<file path="src/rtl/arith_responder_if.sv">
// arith_responder_if
//   Request and response channels of the add/subtract responder, bundled as one
//   interface.
//   slave  : the responder side. It takes the request fields and the response
//            ready, and drives the request ready, the response fields and the
//            occupancy count.
//   master : the initiator and consumer side, which is the mirror image.
//   Signals:
//     i_req_valid / o_req_ready  request handshake
//     i_req_op, i_req_id         op select (0 = add, 1 = subtract) and tag
//     i_a, i_b                   32-bit signed operands
//     o_rsp_valid / i_rsp_ready  response handshake
//     o_rsp_op, o_rsp_id         op and tag of the head entry
//     o_rsp_data                 result of the head entry
//     o_count                    FIFO occupancy, 0..DEPTH
interface arith_responder_if #(
    parameter int DEPTH = 4,
    parameter int ID_W  = 4
);
    localparam int CNT_W = $clog2(DEPTH) + 1;

    logic              i_req_valid;
    logic              o_req_ready;
    logic              i_req_op;
    logic [ID_W-1:0]   i_req_id;
    logic [31:0]       i_a;
    logic [31:0]       i_b;

    logic              o_rsp_valid;
    logic              i_rsp_ready;
    logic              o_rsp_op;
    logic [ID_W-1:0]   o_rsp_id;
    logic [31:0]       o_rsp_data;
    logic [CNT_W-1:0]  o_count;

    modport slave (
        input  i_req_valid, i_req_op, i_req_id, i_a, i_b, i_rsp_ready,
        output o_req_ready, o_rsp_valid, o_rsp_op, o_rsp_id, o_rsp_data, o_count
    );

    modport master (
        output i_req_valid, i_req_op, i_req_id, i_a, i_b, i_rsp_ready,
        input  o_req_ready, o_rsp_valid, o_rsp_op, o_rsp_id, o_rsp_data, o_count
    );
endinterface

</file>
<file path="src/rtl/arith_responder.sv">
// arith_responder
//   Accepts add/subtract requests, computes the 32-bit modulo-2^32 result when
//   a request is accepted, and queues the result with its op and tag in an
//   in-order FIFO of DEPTH entries. Responses come from registered storage at
//   the FIFO head. Nothing bypasses the storage, so a response appears no
//   earlier than one cycle after its request is accepted.
//   Ports:
//     i_clk  rising-edge clock
//     i_rst  synchronous active-high reset. It clears the pointers, the count
//            and every storage entry.
//     bus    arith_responder_if.slave (request and response channels, count)
//   Parameters:
//     DEPTH  FIFO entries; must be a power of two and at least 2
//     ID_W   tag width
module arith_responder #(
    parameter int DEPTH = 4,
    parameter int ID_W  = 4
) (
    input  logic             i_clk,
    input  logic             i_rst,
    arith_responder_if.slave bus
);
    localparam int PTR_W = $clog2(DEPTH);
    localparam int CNT_W = PTR_W + 1;

    logic [PTR_W-1:0] wr_ptr;
    logic [PTR_W-1:0] rd_ptr;
    logic [CNT_W-1:0] count;

    logic [31:0]      mem_data [DEPTH];
    logic [ID_W-1:0]  mem_id   [DEPTH];
    logic             mem_op   [DEPTH];

    logic             full;
    logic             empty;
    logic             push;
    logic             pop;
    logic [31:0]      result;

    assign full  = (count == CNT_W'(DEPTH));
    assign empty = (count == '0);

    // Ready depends only on the current occupancy. A full FIFO refuses a push
    // even when a pop happens in the same cycle.
    assign bus.o_req_ready = !full && !i_rst;
    assign bus.o_rsp_valid = !empty;

    assign push = bus.i_req_valid && bus.o_req_ready;
    assign pop  = bus.o_rsp_valid && bus.i_rsp_ready;

    // Plain modulo-2^32 arithmetic. There is no saturation and no overflow flag.
    assign result = bus.i_req_op ? (bus.i_a - bus.i_b) : (bus.i_a + bus.i_b);

    always_ff @(posedge i_clk) begin
        if (i_rst) begin
            wr_ptr <= '0;
            rd_ptr <= '0;
            count  <= '0;
            for (int i = 0; i < DEPTH; i++) begin
                mem_data[i] <= '0;
                mem_id[i]   <= '0;
                mem_op[i]   <= 1'b0;
            end
        end else begin
            if (push) begin
                mem_data[wr_ptr] <= result;
                mem_id[wr_ptr]   <= bus.i_req_id;
                mem_op[wr_ptr]   <= bus.i_req_op;
                wr_ptr           <= wr_ptr + PTR_W'(1);
            end
            if (pop) begin
                rd_ptr <= rd_ptr + PTR_W'(1);
            end
            case ({push, pop})
                2'b10:   count <= count + CNT_W'(1);
                2'b01:   count <= count - CNT_W'(1);
                default: count <= count;
            endcase
        end
    end

    assign bus.o_rsp_data = mem_data[rd_ptr];
    assign bus.o_rsp_id   = mem_id[rd_ptr];
    assign bus.o_rsp_op   = mem_op[rd_ptr];
    assign bus.o_count    = count;
endmodule

</file>
<file path="src/flat_wrapper.sv">
// flat-port wrapper written by rule: the top's interface ports become plain ports
module arith_responder_flat 
#(
    parameter int DEPTH = 4,
    parameter int ID_W  = 4
)
  (i_clk, i_rst, bus_i_req_valid, bus_i_req_op, bus_i_req_id, bus_i_a, bus_i_b, bus_i_rsp_ready, bus_o_req_ready, bus_o_rsp_valid, bus_o_rsp_op, bus_o_rsp_id, bus_o_rsp_data, bus_o_count);
  arith_responder_if #(.DEPTH(DEPTH), .ID_W(ID_W)) bus_i ();
  input  logic i_clk;
  input  logic i_rst;
  input wire logic [$bits(bus_i.i_req_valid)-1:0] bus_i_req_valid;
  input wire logic [$bits(bus_i.i_req_op)-1:0] bus_i_req_op;
  input wire logic [$bits(bus_i.i_req_id)-1:0] bus_i_req_id;
  input wire logic [$bits(bus_i.i_a)-1:0] bus_i_a;
  input wire logic [$bits(bus_i.i_b)-1:0] bus_i_b;
  input wire logic [$bits(bus_i.i_rsp_ready)-1:0] bus_i_rsp_ready;
  output wire logic [$bits(bus_i.o_req_ready)-1:0] bus_o_req_ready;
  output wire logic [$bits(bus_i.o_rsp_valid)-1:0] bus_o_rsp_valid;
  output wire logic [$bits(bus_i.o_rsp_op)-1:0] bus_o_rsp_op;
  output wire logic [$bits(bus_i.o_rsp_id)-1:0] bus_o_rsp_id;
  output wire logic [$bits(bus_i.o_rsp_data)-1:0] bus_o_rsp_data;
  output wire logic [$bits(bus_i.o_count)-1:0] bus_o_count;
  assign bus_i.i_req_valid = bus_i_req_valid;
  assign bus_i.i_req_op = bus_i_req_op;
  assign bus_i.i_req_id = bus_i_req_id;
  assign bus_i.i_a = bus_i_a;
  assign bus_i.i_b = bus_i_b;
  assign bus_i.i_rsp_ready = bus_i_rsp_ready;
  assign bus_o_req_ready = bus_i.o_req_ready;
  assign bus_o_rsp_valid = bus_i.o_rsp_valid;
  assign bus_o_rsp_op = bus_i.o_rsp_op;
  assign bus_o_rsp_id = bus_i.o_rsp_id;
  assign bus_o_rsp_data = bus_i.o_rsp_data;
  assign bus_o_count = bus_i.o_count;
  arith_responder #(.DEPTH(DEPTH), .ID_W(ID_W)) u_core (.i_clk(i_clk), .i_rst(i_rst), .bus(bus_i));
endmodule
</file>
<file path="config.mk">
export PLATFORM = ihp-sg13g2
export DESIGN_NAME = arith_responder_flat
export DESIGN_NICKNAME = d
export VERILOG_FILES = /design/src/rtl/arith_responder_if.sv /design/src/rtl/arith_responder.sv /design/src/flat_wrapper.sv
export SDC_FILE = /design/constraint.sdc
export NUM_CORES = 1
export LEC_CHECK = 0
export ABC_CLOCK_PERIOD_IN_PS = 3400
export BUFFER_PORTS_ARGS = -buffer_cell sg13g2_buf_2
export CAP_MARGIN = 5
export CORE_ASPECT_RATIO = 1.2
export CORE_MARGIN = 18
export CORE_UTILIZATION = 29
export CTS_CLUSTER_DIAMETER = 100
export DETAILED_ROUTE_END_ITERATION = 10
export SLEW_MARGIN = 20
export SYNTH_ARGS = -nofsm -noshare
export SYNTH_HDL_FRONTEND = slang
export SYNTH_SLANG_ARGS = --single-unit
</file>
<file path="constraint.sdc">
create_clock -name i_clk -period 3.4 [get_ports i_clk]
set_input_delay 0.51 -clock i_clk [delete_from_list [all_inputs] [get_ports i_clk]]
set_output_delay 0.51 -clock i_clk [all_outputs]
set_load 0.01 [all_outputs]
</file>
* Yosys cells after proc, flatten, opt, wreduce, memory -nomap -nowiden
Memory sizes are Yosys's and may differ from the RTL's. A register that Yosys moved wholly into a read port is not among the register bits.
Index checks and enable logic that the tools add are counted.
** Storage, ports and cells
- Bits in registers :: 7
- Bits in writable memories :: 148
- Output and inout bits :: 42
- Logic and storage cells :: 48
- Memories :: 3
** Memories
- u_core.mem_data :: words 4, width 32, rd ports 1, clocked after Yosys merged registers in 1, wr ports 4, RTL line arith_responder.sv:30 : logic [31:0] mem_data [DEPTH];
- u_core.mem_id :: words 4, width 4, rd ports 1, clocked after Yosys merged registers in 1, wr ports 4, RTL line arith_responder.sv:31 : logic [ID_W-1:0] mem_id [DEPTH];
- u_core.mem_op :: words 4, width 1, rd ports 1, clocked after Yosys merged registers in 1, wr ports 4, RTL line arith_responder.sv:32 : logic mem_op [DEPTH];
** Cells by class
- Add/subtract/negate cells :: 6
- Equal/unequal tests :: 3
- Muxes and demuxes :: 22
- Reductions and logical operators :: 11
** Operators with widths (count)
- 2-to-1 mux 32 bit :: 2
- adder 32 bit :: 1
- OR reduction 32 bit :: 1
- subtractor 32 bit :: 1
- 2-to-1 mux 2 bit :: 9
- 2-to-1 mux 1 bit :: 9
- one-hot mux 3 bit (2 select lines) :: 1
- adder 2 x 1 -> 2 bit, second input constant :: 2
- 2-to-1 mux 4 bit :: 1
- OR reduction 4 bit :: 1
- adder 3 x 1 -> 3 bit, second input constant :: 1
- equality test 3 bit, second input constant :: 1
- logical AND 1 bit :: 3
- logical NOT 1 bit :: 3
- logical NOT 3 bit :: 1
- subtractor 3 x 1 -> 3 bit, second input constant :: 1
- equality test 2 x 1 -> 1 bit, second input constant :: 1
- equality test 2 bit, second input constant :: 1
- nonzero test 2 bit :: 1
- OR reduction 1 bit :: 1

* Logic depth before layout (Yosys ltp)
Gate-level depths: netlist of run 1.
- Depth in word-level cells :: 9
- Gate-level depth with buffers :: 21

* Worst setup path after synthesis of run 1
No wires, ideal clock.
- Path kind :: input -> register
- From :: input port bus_i_b[4]
- To :: memory u_core.mem_data[3][30]
- Library setup time :: 0.130 ns
- Arrival :: 3.098 ns
- Required time :: 3.270 ns
- Setup slack :: 0.172 ns
- Cell stages on the path :: 21
- Path buffers :: 5
- Path through :: buf_16 -> nor4_2 -> and4_1 -> buf_8 -> nand4_1 -> a221oi_1 -> or2_1 -> o21ai_1 -> o21ai_1 -> buf_4 -> nor3_1 -> a21oi_1 -> and3_1 -> buf_8 -> o21ai_1 -> a221oi_1 -> buf_2 -> a21oi_2 -> o21ai_1 -> nand3b_1 -> o21ai_1
** RTL lines
- start: declaration :: RTL line flat_wrapper.sv:15 : input wire logic [$bits(bus_i.i_b)-1:0] bus_i_b;
- end: declaration :: RTL line arith_responder.sv:30

==> qor.csv, run 1 <==
stage,metric,value,unit
cts,path_clk_slew,0.03,ns
global_route,grt_pass1_vias,9338,
cts,insertion_delay,0.38,ns
sta,tightest_slew,0.371,ns
outcome,violations,fanout limit,
sta,worst_slack,0.346,ns
sta,finalMaxSlewViolations,0,
synth,synth.cell_area,18700,µm²
floorplan,die_w,268,µm
synth,synth.largest_area_cell,dfrbpq_1,
sta,max_freq,327,MHz
finish,regArea,7690,µm²
global_route,track_usage,0.0613,
cts,clockBufferDepth,3,
global_route,grt_overflow,0,
finish,drive_gt1_frac,0.118,
critical_path,start_kind,input pin,
floorplan,n_tap_cell,0,
finish,num-nets-final,1608,
critical_path,crit_arrival,3.30,ns
cts,clkSinkCount,157,
place,dp.cells,1484,
finish,stdcell_count,1536,
sta,finalHoldViolations,0,
route,wl_metal4,733,µm
route,drc,0,
route,first_iter_violations,463,
flow_run,max_cap_violations,0,
synth,netlist_instances,1167,
cts,cts_resized,0,
global_route,grt_pass1_wl,61500,µm
sta,whs,0.283,ns
route,num_vias,9200,
sta,max-slew-margin-rel,0.852,
finish,final_util,0.355,
floorplan,initial_utilization,0.293,
power_and_ir_drop,power,5.94,mW
place,gp_congestion,0.505,
floorplan,die_h,314,µm
place,place_ws,-0.0314,ns
critical_path,crit_path_end_kind,register,
route,antenna_left,0,
synth,avgSynthCellArea,16.0,µm²
hold_path,min_from,u_core.mem_data[3][16],
finish,multi_input_area,9900,µm²
cts,cts_max_level,5,
critical_path,reg2reg_to,u_core.mem_data[3][25],
power_and_ir_drop,leakagePower,2680,nW
critical_path,rrSetupSlack,1.28,ns
synth,synth_flop_cell,dfrbpq_1,
cts,cts_root_buffer,buf_8,
cts,cts_made_buffers,49,
critical_path,r2r-start,u_core.bus.o_count[0],
floorplan,coreArea,63800,µm²
synth,yosysMostFrequentCell,o21ai_1,
power_and_ir_drop,p_per_area,262,nW/µm²
route,drt-total-wl,39500,µm
floorplan,die_area,84200,µm²
sta,period_minus_slack,3.05,ns
place,port_buffers,114,
synth,synth_top_area_frac,0.411,
route,wl_metal2,21000,µm
critical_path,endpoint,u_core.mem_data[0][31],
synth,yosys-top-cells-area,"dfrbpq_1 (41%), o21ai_1 (9.5%), mux4_1 (7.5%)",
sta,timing.final.crit_share,0.898,
cts,cts_setup_buffers,0,
sta,rsz0062_at_grt,no,
critical_path,criticalPathCategory,in -> reg,
synth,yosysWarnings,1,
global_route,antenna_found_initial,0,
power_and_ir_drop,irDropWorstVdd,2840,µV
floorplan,io_pins,115,
cts,cts_tree,built,
critical_path,critPathMaxFanout,5,
place,dpl.hpwl,31400,µm
synth,synth-seq-cells,157,
finish,areaGrowthSynthToFinish,21.0,%
cts,ctsHoldBuffers,0,
route,avgViaCountPerCell,5.99,
floorplan,rows,73,
hold_path,hp-class,reg -> reg,
route,post_drt_wl_per_cell,25.7,µm
critical_path,setup.worst_path.start,bus_i_b[1],
route,wl_metal3,17800,µm
finish,antennaDiodeCount,0,
outcome,status,"finished, violations left",
global_route,grt_max_degree,17,
synth,ys_types,35,
sta,setup_viol,0,
synth,synth-seq-area-share,0.411,
critical_path,r2r_cells,10,
finish,fillers,4118,
synth,synth.top_cells.by_count,"o21ai_1 (196), dfrbpq_1 (157), nand2_1 (111), buf_1 (101), nand3b_1 (98)",
route,drt_first_pass_iters,4,
critical_path,worst_ep_required_time,3.65,ns
sta,finalClockSkew,0.00970,ns
sta,drv_fanout,1,
[kinds of logic (layout without fill, tap and decap cells)]
family,Yosys count,after routing,synth area share
and+or+nand+nor,443,443,0.225
AOI/OAI and AO/OA,279,279,0.143
DFF,157,157,0.411
buffers and inverters,143,356,0.0597
xor gates and xnor gates,95,95,0.0737
muxes,49,49,0.0870
other,1,157,0.000388
[report_power, final]
part / internal, mW / switching (mW) / total [mW]
combinational: 0.645 / 0.527 / 1.17
clock: 1.40 / 0.635 / 2.03
sequential: 2.67 / 0.0604 / 2.73
[per-layer routing]
layer	up-vias	global-route usage	share of wire
Metal1	4826	-	-
Metal2	4235	0.155	0.53
Metal3	139	0.0970	0.45
Metal4	0	0	0.019
Metal5	-	0	0
[layout by cell type, fill, tap and decap left out, drive strengths merged, types with 15 or more instances in the layout]
cell type	instances
buf	323
o21ai	196
dfrbpq	157
a21oi	44
nand3	28
xor2	19
nor2	72
inv	33
nor3	31
nand2b	19
nor2b	19
tiehi	157
and2	15
nand3b	98
xnor2	76
mux4	37
nand2	111
[flip-flops by register name (all words and copies together) (netlist names), named ones only]
register and count:
u_core.mem_op 4, u_core.bus.o_count 3, u_core.mem_data 128, u_core.mem_id 16, u_core.wr_ptr 2, u_core.rd_ptr 2
[worst min-delay path by stage]
stage                              to  slack [ns]  cells after the start
6_report       u_core.mem_data[3][16]        0.28                      2
2_1_floorplan     u_core.mem_id[3][0]        0.26                      2
3_5_place_dp    u_core.mem_data[3][7]        0.28                      2
3_3_place_gp    u_core.mem_data[3][4]        0.27                      2
5_1_grt         u_core.mem_data[3][7]        0.29                      2
4_1_cts         u_core.mem_data[3][7]        0.29                      2
[through the flow]
step | setup TNS, ns | area, µm²
6_report | 0 | 22600
4_1_cts | 0 | 22600
5_1_grt | 0 | 22600
3_3_place_gp | 0 | 21100
2_1_floorplan | 0 | 19800
3_5_place_dp | -0.133 | 21100
[final cells by class]
class,count,share of cell area
inverters,30,0.00721
repair buffers,274,0.0986
clock buffers,49,0.0664
multi-input cells,866,0.437
tie cells,157,0.0503
clock inverters,3,0.000721
flip-flops and latches,157,0.340
[worst max-delay path, stage by stage]
cell      delay, ns
buf_2          0.07
nor4_2         0.26
buf_2          0.17
nor4_1         0.05
nor4_1         0.27
nand3_1        0.13
o21ai_1        0.14
o21ai_1        0.13
a21oi_2        0.11
a221oi_1       0.12
buf_2          0.13
a21oi_1        0.07
and3_1         0.16
o21ai_1        0.10
a221oi_1       0.34
a21oi_2        0.15
o21ai_1        0.13
xnor2_1        0.19
o21ai_1        0.09
(Power assumes the default switching activity.)
==> inputs of run 2 (changes only) <==
CORE_UTILIZATION = 45   (was 29)
PLACE_DENSITY = 0.67   (was not set)
SKIP_CTS_REPAIR_TIMING = 1   (was not set)
==> run 2 against run 1 <==
  * The run still ends with fanout limit unresolved
  * Via count is 3.3% lower
  * Final cell count is 1.4% lower
  * Clock skew is 0.0032 ns lower
  * Routed wire length is 7.0% lower
  * Non-clock buffer count is 21 lower
  * Total power is 0.41% lower
  * Largest power group unchanged
==> qor.csv, run 2 (synthesis gave the netlist of run 1 again) <==
stage,metric,value,unit
outcome,status,"finished, violations left",
outcome,violations,fanout limit,
floorplan,coreArea,40700,µm²
cts,cts_root_buffer,buf_8,
power_and_ir_drop,power,5.92,mW
cts,cts_tree,built,
finish,antennaDiodeCount,0,
sta,tightest_slew,0.460,ns
floorplan,n_tap_cell,0,
power_and_ir_drop,switchingPower,1.20,mW
hold_path,hp-class,reg -> reg,
power_and_ir_drop,leakagePower,1250,nW
cts,clkSinkCount,157,
finish,final_cell_mix,"o21ai_1 (196), dfrbpq_1 (157), tiehi (157)",
place,placement.cell_area,20900,µm²
sta,finalHoldViolations,0,
power_and_ir_drop,clock_power_share,0.341,
finish,areaGrowthSynthToFinish,20.1,%
cts,path_clk_slew,0.03,ns
critical_path,r2r-start,u_core.bus.o_count[0],
sta,setup_viol,0,
global_route,grt_overflow,0,
critical_path,reg2reg_to,u_core.mem_data[0][7],
place,dpl.hpwl,28900,µm
sta,period_minus_slack,3.07,ns
route,drt_first_pass_iters,5,
floorplan,rows,58,
power_and_ir_drop,power_frac_seq,0.462,
cts,clockBufferDepth,3,
global_route,track_usage,0.0838,
critical_path,worst_ep_required_time,3.62,ns
cts,insertion_delay,0.37,ns
power_and_ir_drop,swShare,0.203,
finish,largest_reg_flops,128,
global_route,grt_pass1_wl,58500,µm
route,first_iter_violations,441,
route,num_vias,8899,
place,port_buffers,114,
floorplan,initial_utilization,0.459,
cts,cts_max_level,5,
finish,drive_gt1_frac,0.117,
critical_path,r2r_cells,10,
sta,max_freq,326,MHz
finish,mostFrequentLayoutCell,o21ai_1,
critical_path,criticalPathCategory,in -> reg,
critical_path,rrSetupSlack,1.29,ns
cts,cts_made_buffers,49,
finish,top_regs,"u_core.mem_data (128), u_core.mem_id (16), u_core.mem_op (4)",
sta,max-slew-margin-rel,0.817,
global_route,grt_pass1_vias,9317,
power_and_ir_drop,irDropWorstVdd,3620,µV
power_and_ir_drop,p_per_area,263,nW/µm²
global_route,antenna_found_initial,0,
route,post_drt_wl_per_cell,24.2,µm
critical_path,critPathMaxFanout,8,
sta,finalClockSkew,0.00650,ns
finish,regMostFlops,u_core.mem_data,
critical_path,setup.worst_path.start,bus_i_b[12],
global_route,grt_max_degree,17,
sta,drv_fanout,1,
place,gp_congestion,0.513,
power_and_ir_drop,p_int,4.71,mW
route,drc,0,
critical_path,endpoint,u_core.mem_data[0][30],
route,avgViaCountPerCell,5.87,
critical_path,start_kind,input pin,
sta,timing.final.crit_share,0.901,
floorplan,die_h,259,µm
floorplan,io_pins,115,
floorplan,die_area,57600,µm²
critical_path,crit_arrival,3.29,ns
finish,design_area,22500,µm²
route,drt-total-wl,36700,µm
route,antenna_left,0,
finish,num-nets-final,1587,
critical_path,crit_path_end_kind,register,
floorplan,die_w,222,µm
sta,finalMaxSlewViolations,0,
power_and_ir_drop,comb_power_share,0.196,
flow_run,max_cap_violations,0,
run 2: cell count changes in the layout (fill, tap and decap cells not counted), sizes merged:
cell  change
buf      -21
run 2: worst min-delay path by stage:
stage | startpoint | end | slack, ns | cells after the start
3_3_place_gp | u_core.mem_data[3][2] | u_core.mem_data[3][2] | 0.27 | 2
5_1_grt | u_core.mem_data[3][23] | u_core.mem_data[3][23] | 0.30 | 2
4_1_cts | u_core.mem_data[3][24] | u_core.mem_data[3][24] | 0.29 | 2
3_5_place_dp | u_core.mem_data[3][22] | u_core.mem_data[3][22] | 0.28 | 2
6_report | u_core.mem_data[3][24] | u_core.mem_data[3][24] | 0.28 | 2
2_1_floorplan | u_core.mem_id[3][0] | u_core.mem_id[3][0] | 0.26 | 2
run 2: final cells by class:
cell class | count | area (µm²)
inverter | 30 | 163
tie | 157 | 1140
clock inverter | 3 | 16.3
fill | 2280 | 18200
sequential | 157 | 7690
multi-input combinational | 866 | 9900
clock buffer | 49 | 1500
timing repair buffer | 253 | 2070
run 2: per-layer routing:
layer   wire (µm)  vias to the layer above  part of all wire  track usage
Metal2      19300                     3992              0.53        0.198
Metal1          -                     4791                 -            -
Metal5         20                        -           0.00054            0
Metal3      16700                      114              0.45        0.140
Metal4        724                        2             0.020      0.00185
run 2: power by group through the flow:
stage	Sequential (mW)	Combinational (mW)	Clock (mW)
after floorplan	2.73	0.919	0
after global placement	2.75	1.16	0
after detailed placement	2.76	1.17	0
after CTS	2.74	1.17	2.04
after global routing	2.75	1.26	2.12
final	2.74	1.16	2.02
run 2: worst max-delay path, cell delays in order:
cell and delay [ns]:
buf_2 0.08, nor4_1 0.22, nand4_1 0.29, buf_2 0.19, nor2_1 0.11, xnor2_1 0.11
mux2_1 0.11, a22oi_1 0.08, nor3_1 0.13, a221oi_1 0.11, buf_2 0.13, a21oi_1 0.08
and3_1 0.16, o21ai_1 0.09, a221oi_1 0.16, buf_2 0.14, a21oi_2 0.08, o21ai_1 0.12
nand3b_1 0.24, o21ai_1 0.14
run 2: per-stage QoR:
step                      setup TNS, ns  std cells  utilization  hold WS (ns)  setup WS, ns
after global placement          -0.0824       1461        0.514         0.273       -0.0230
final                                 0       1515        0.552         0.280         0.335
after detailed placement         -0.924       1461        0.514         0.278        -0.149
after global routing            -0.0171       1515        0.552         0.298       -0.0171
after floorplan                       0       1323            -         0.262         0.172
after CTS                             0       1513        0.552         0.286         0.231
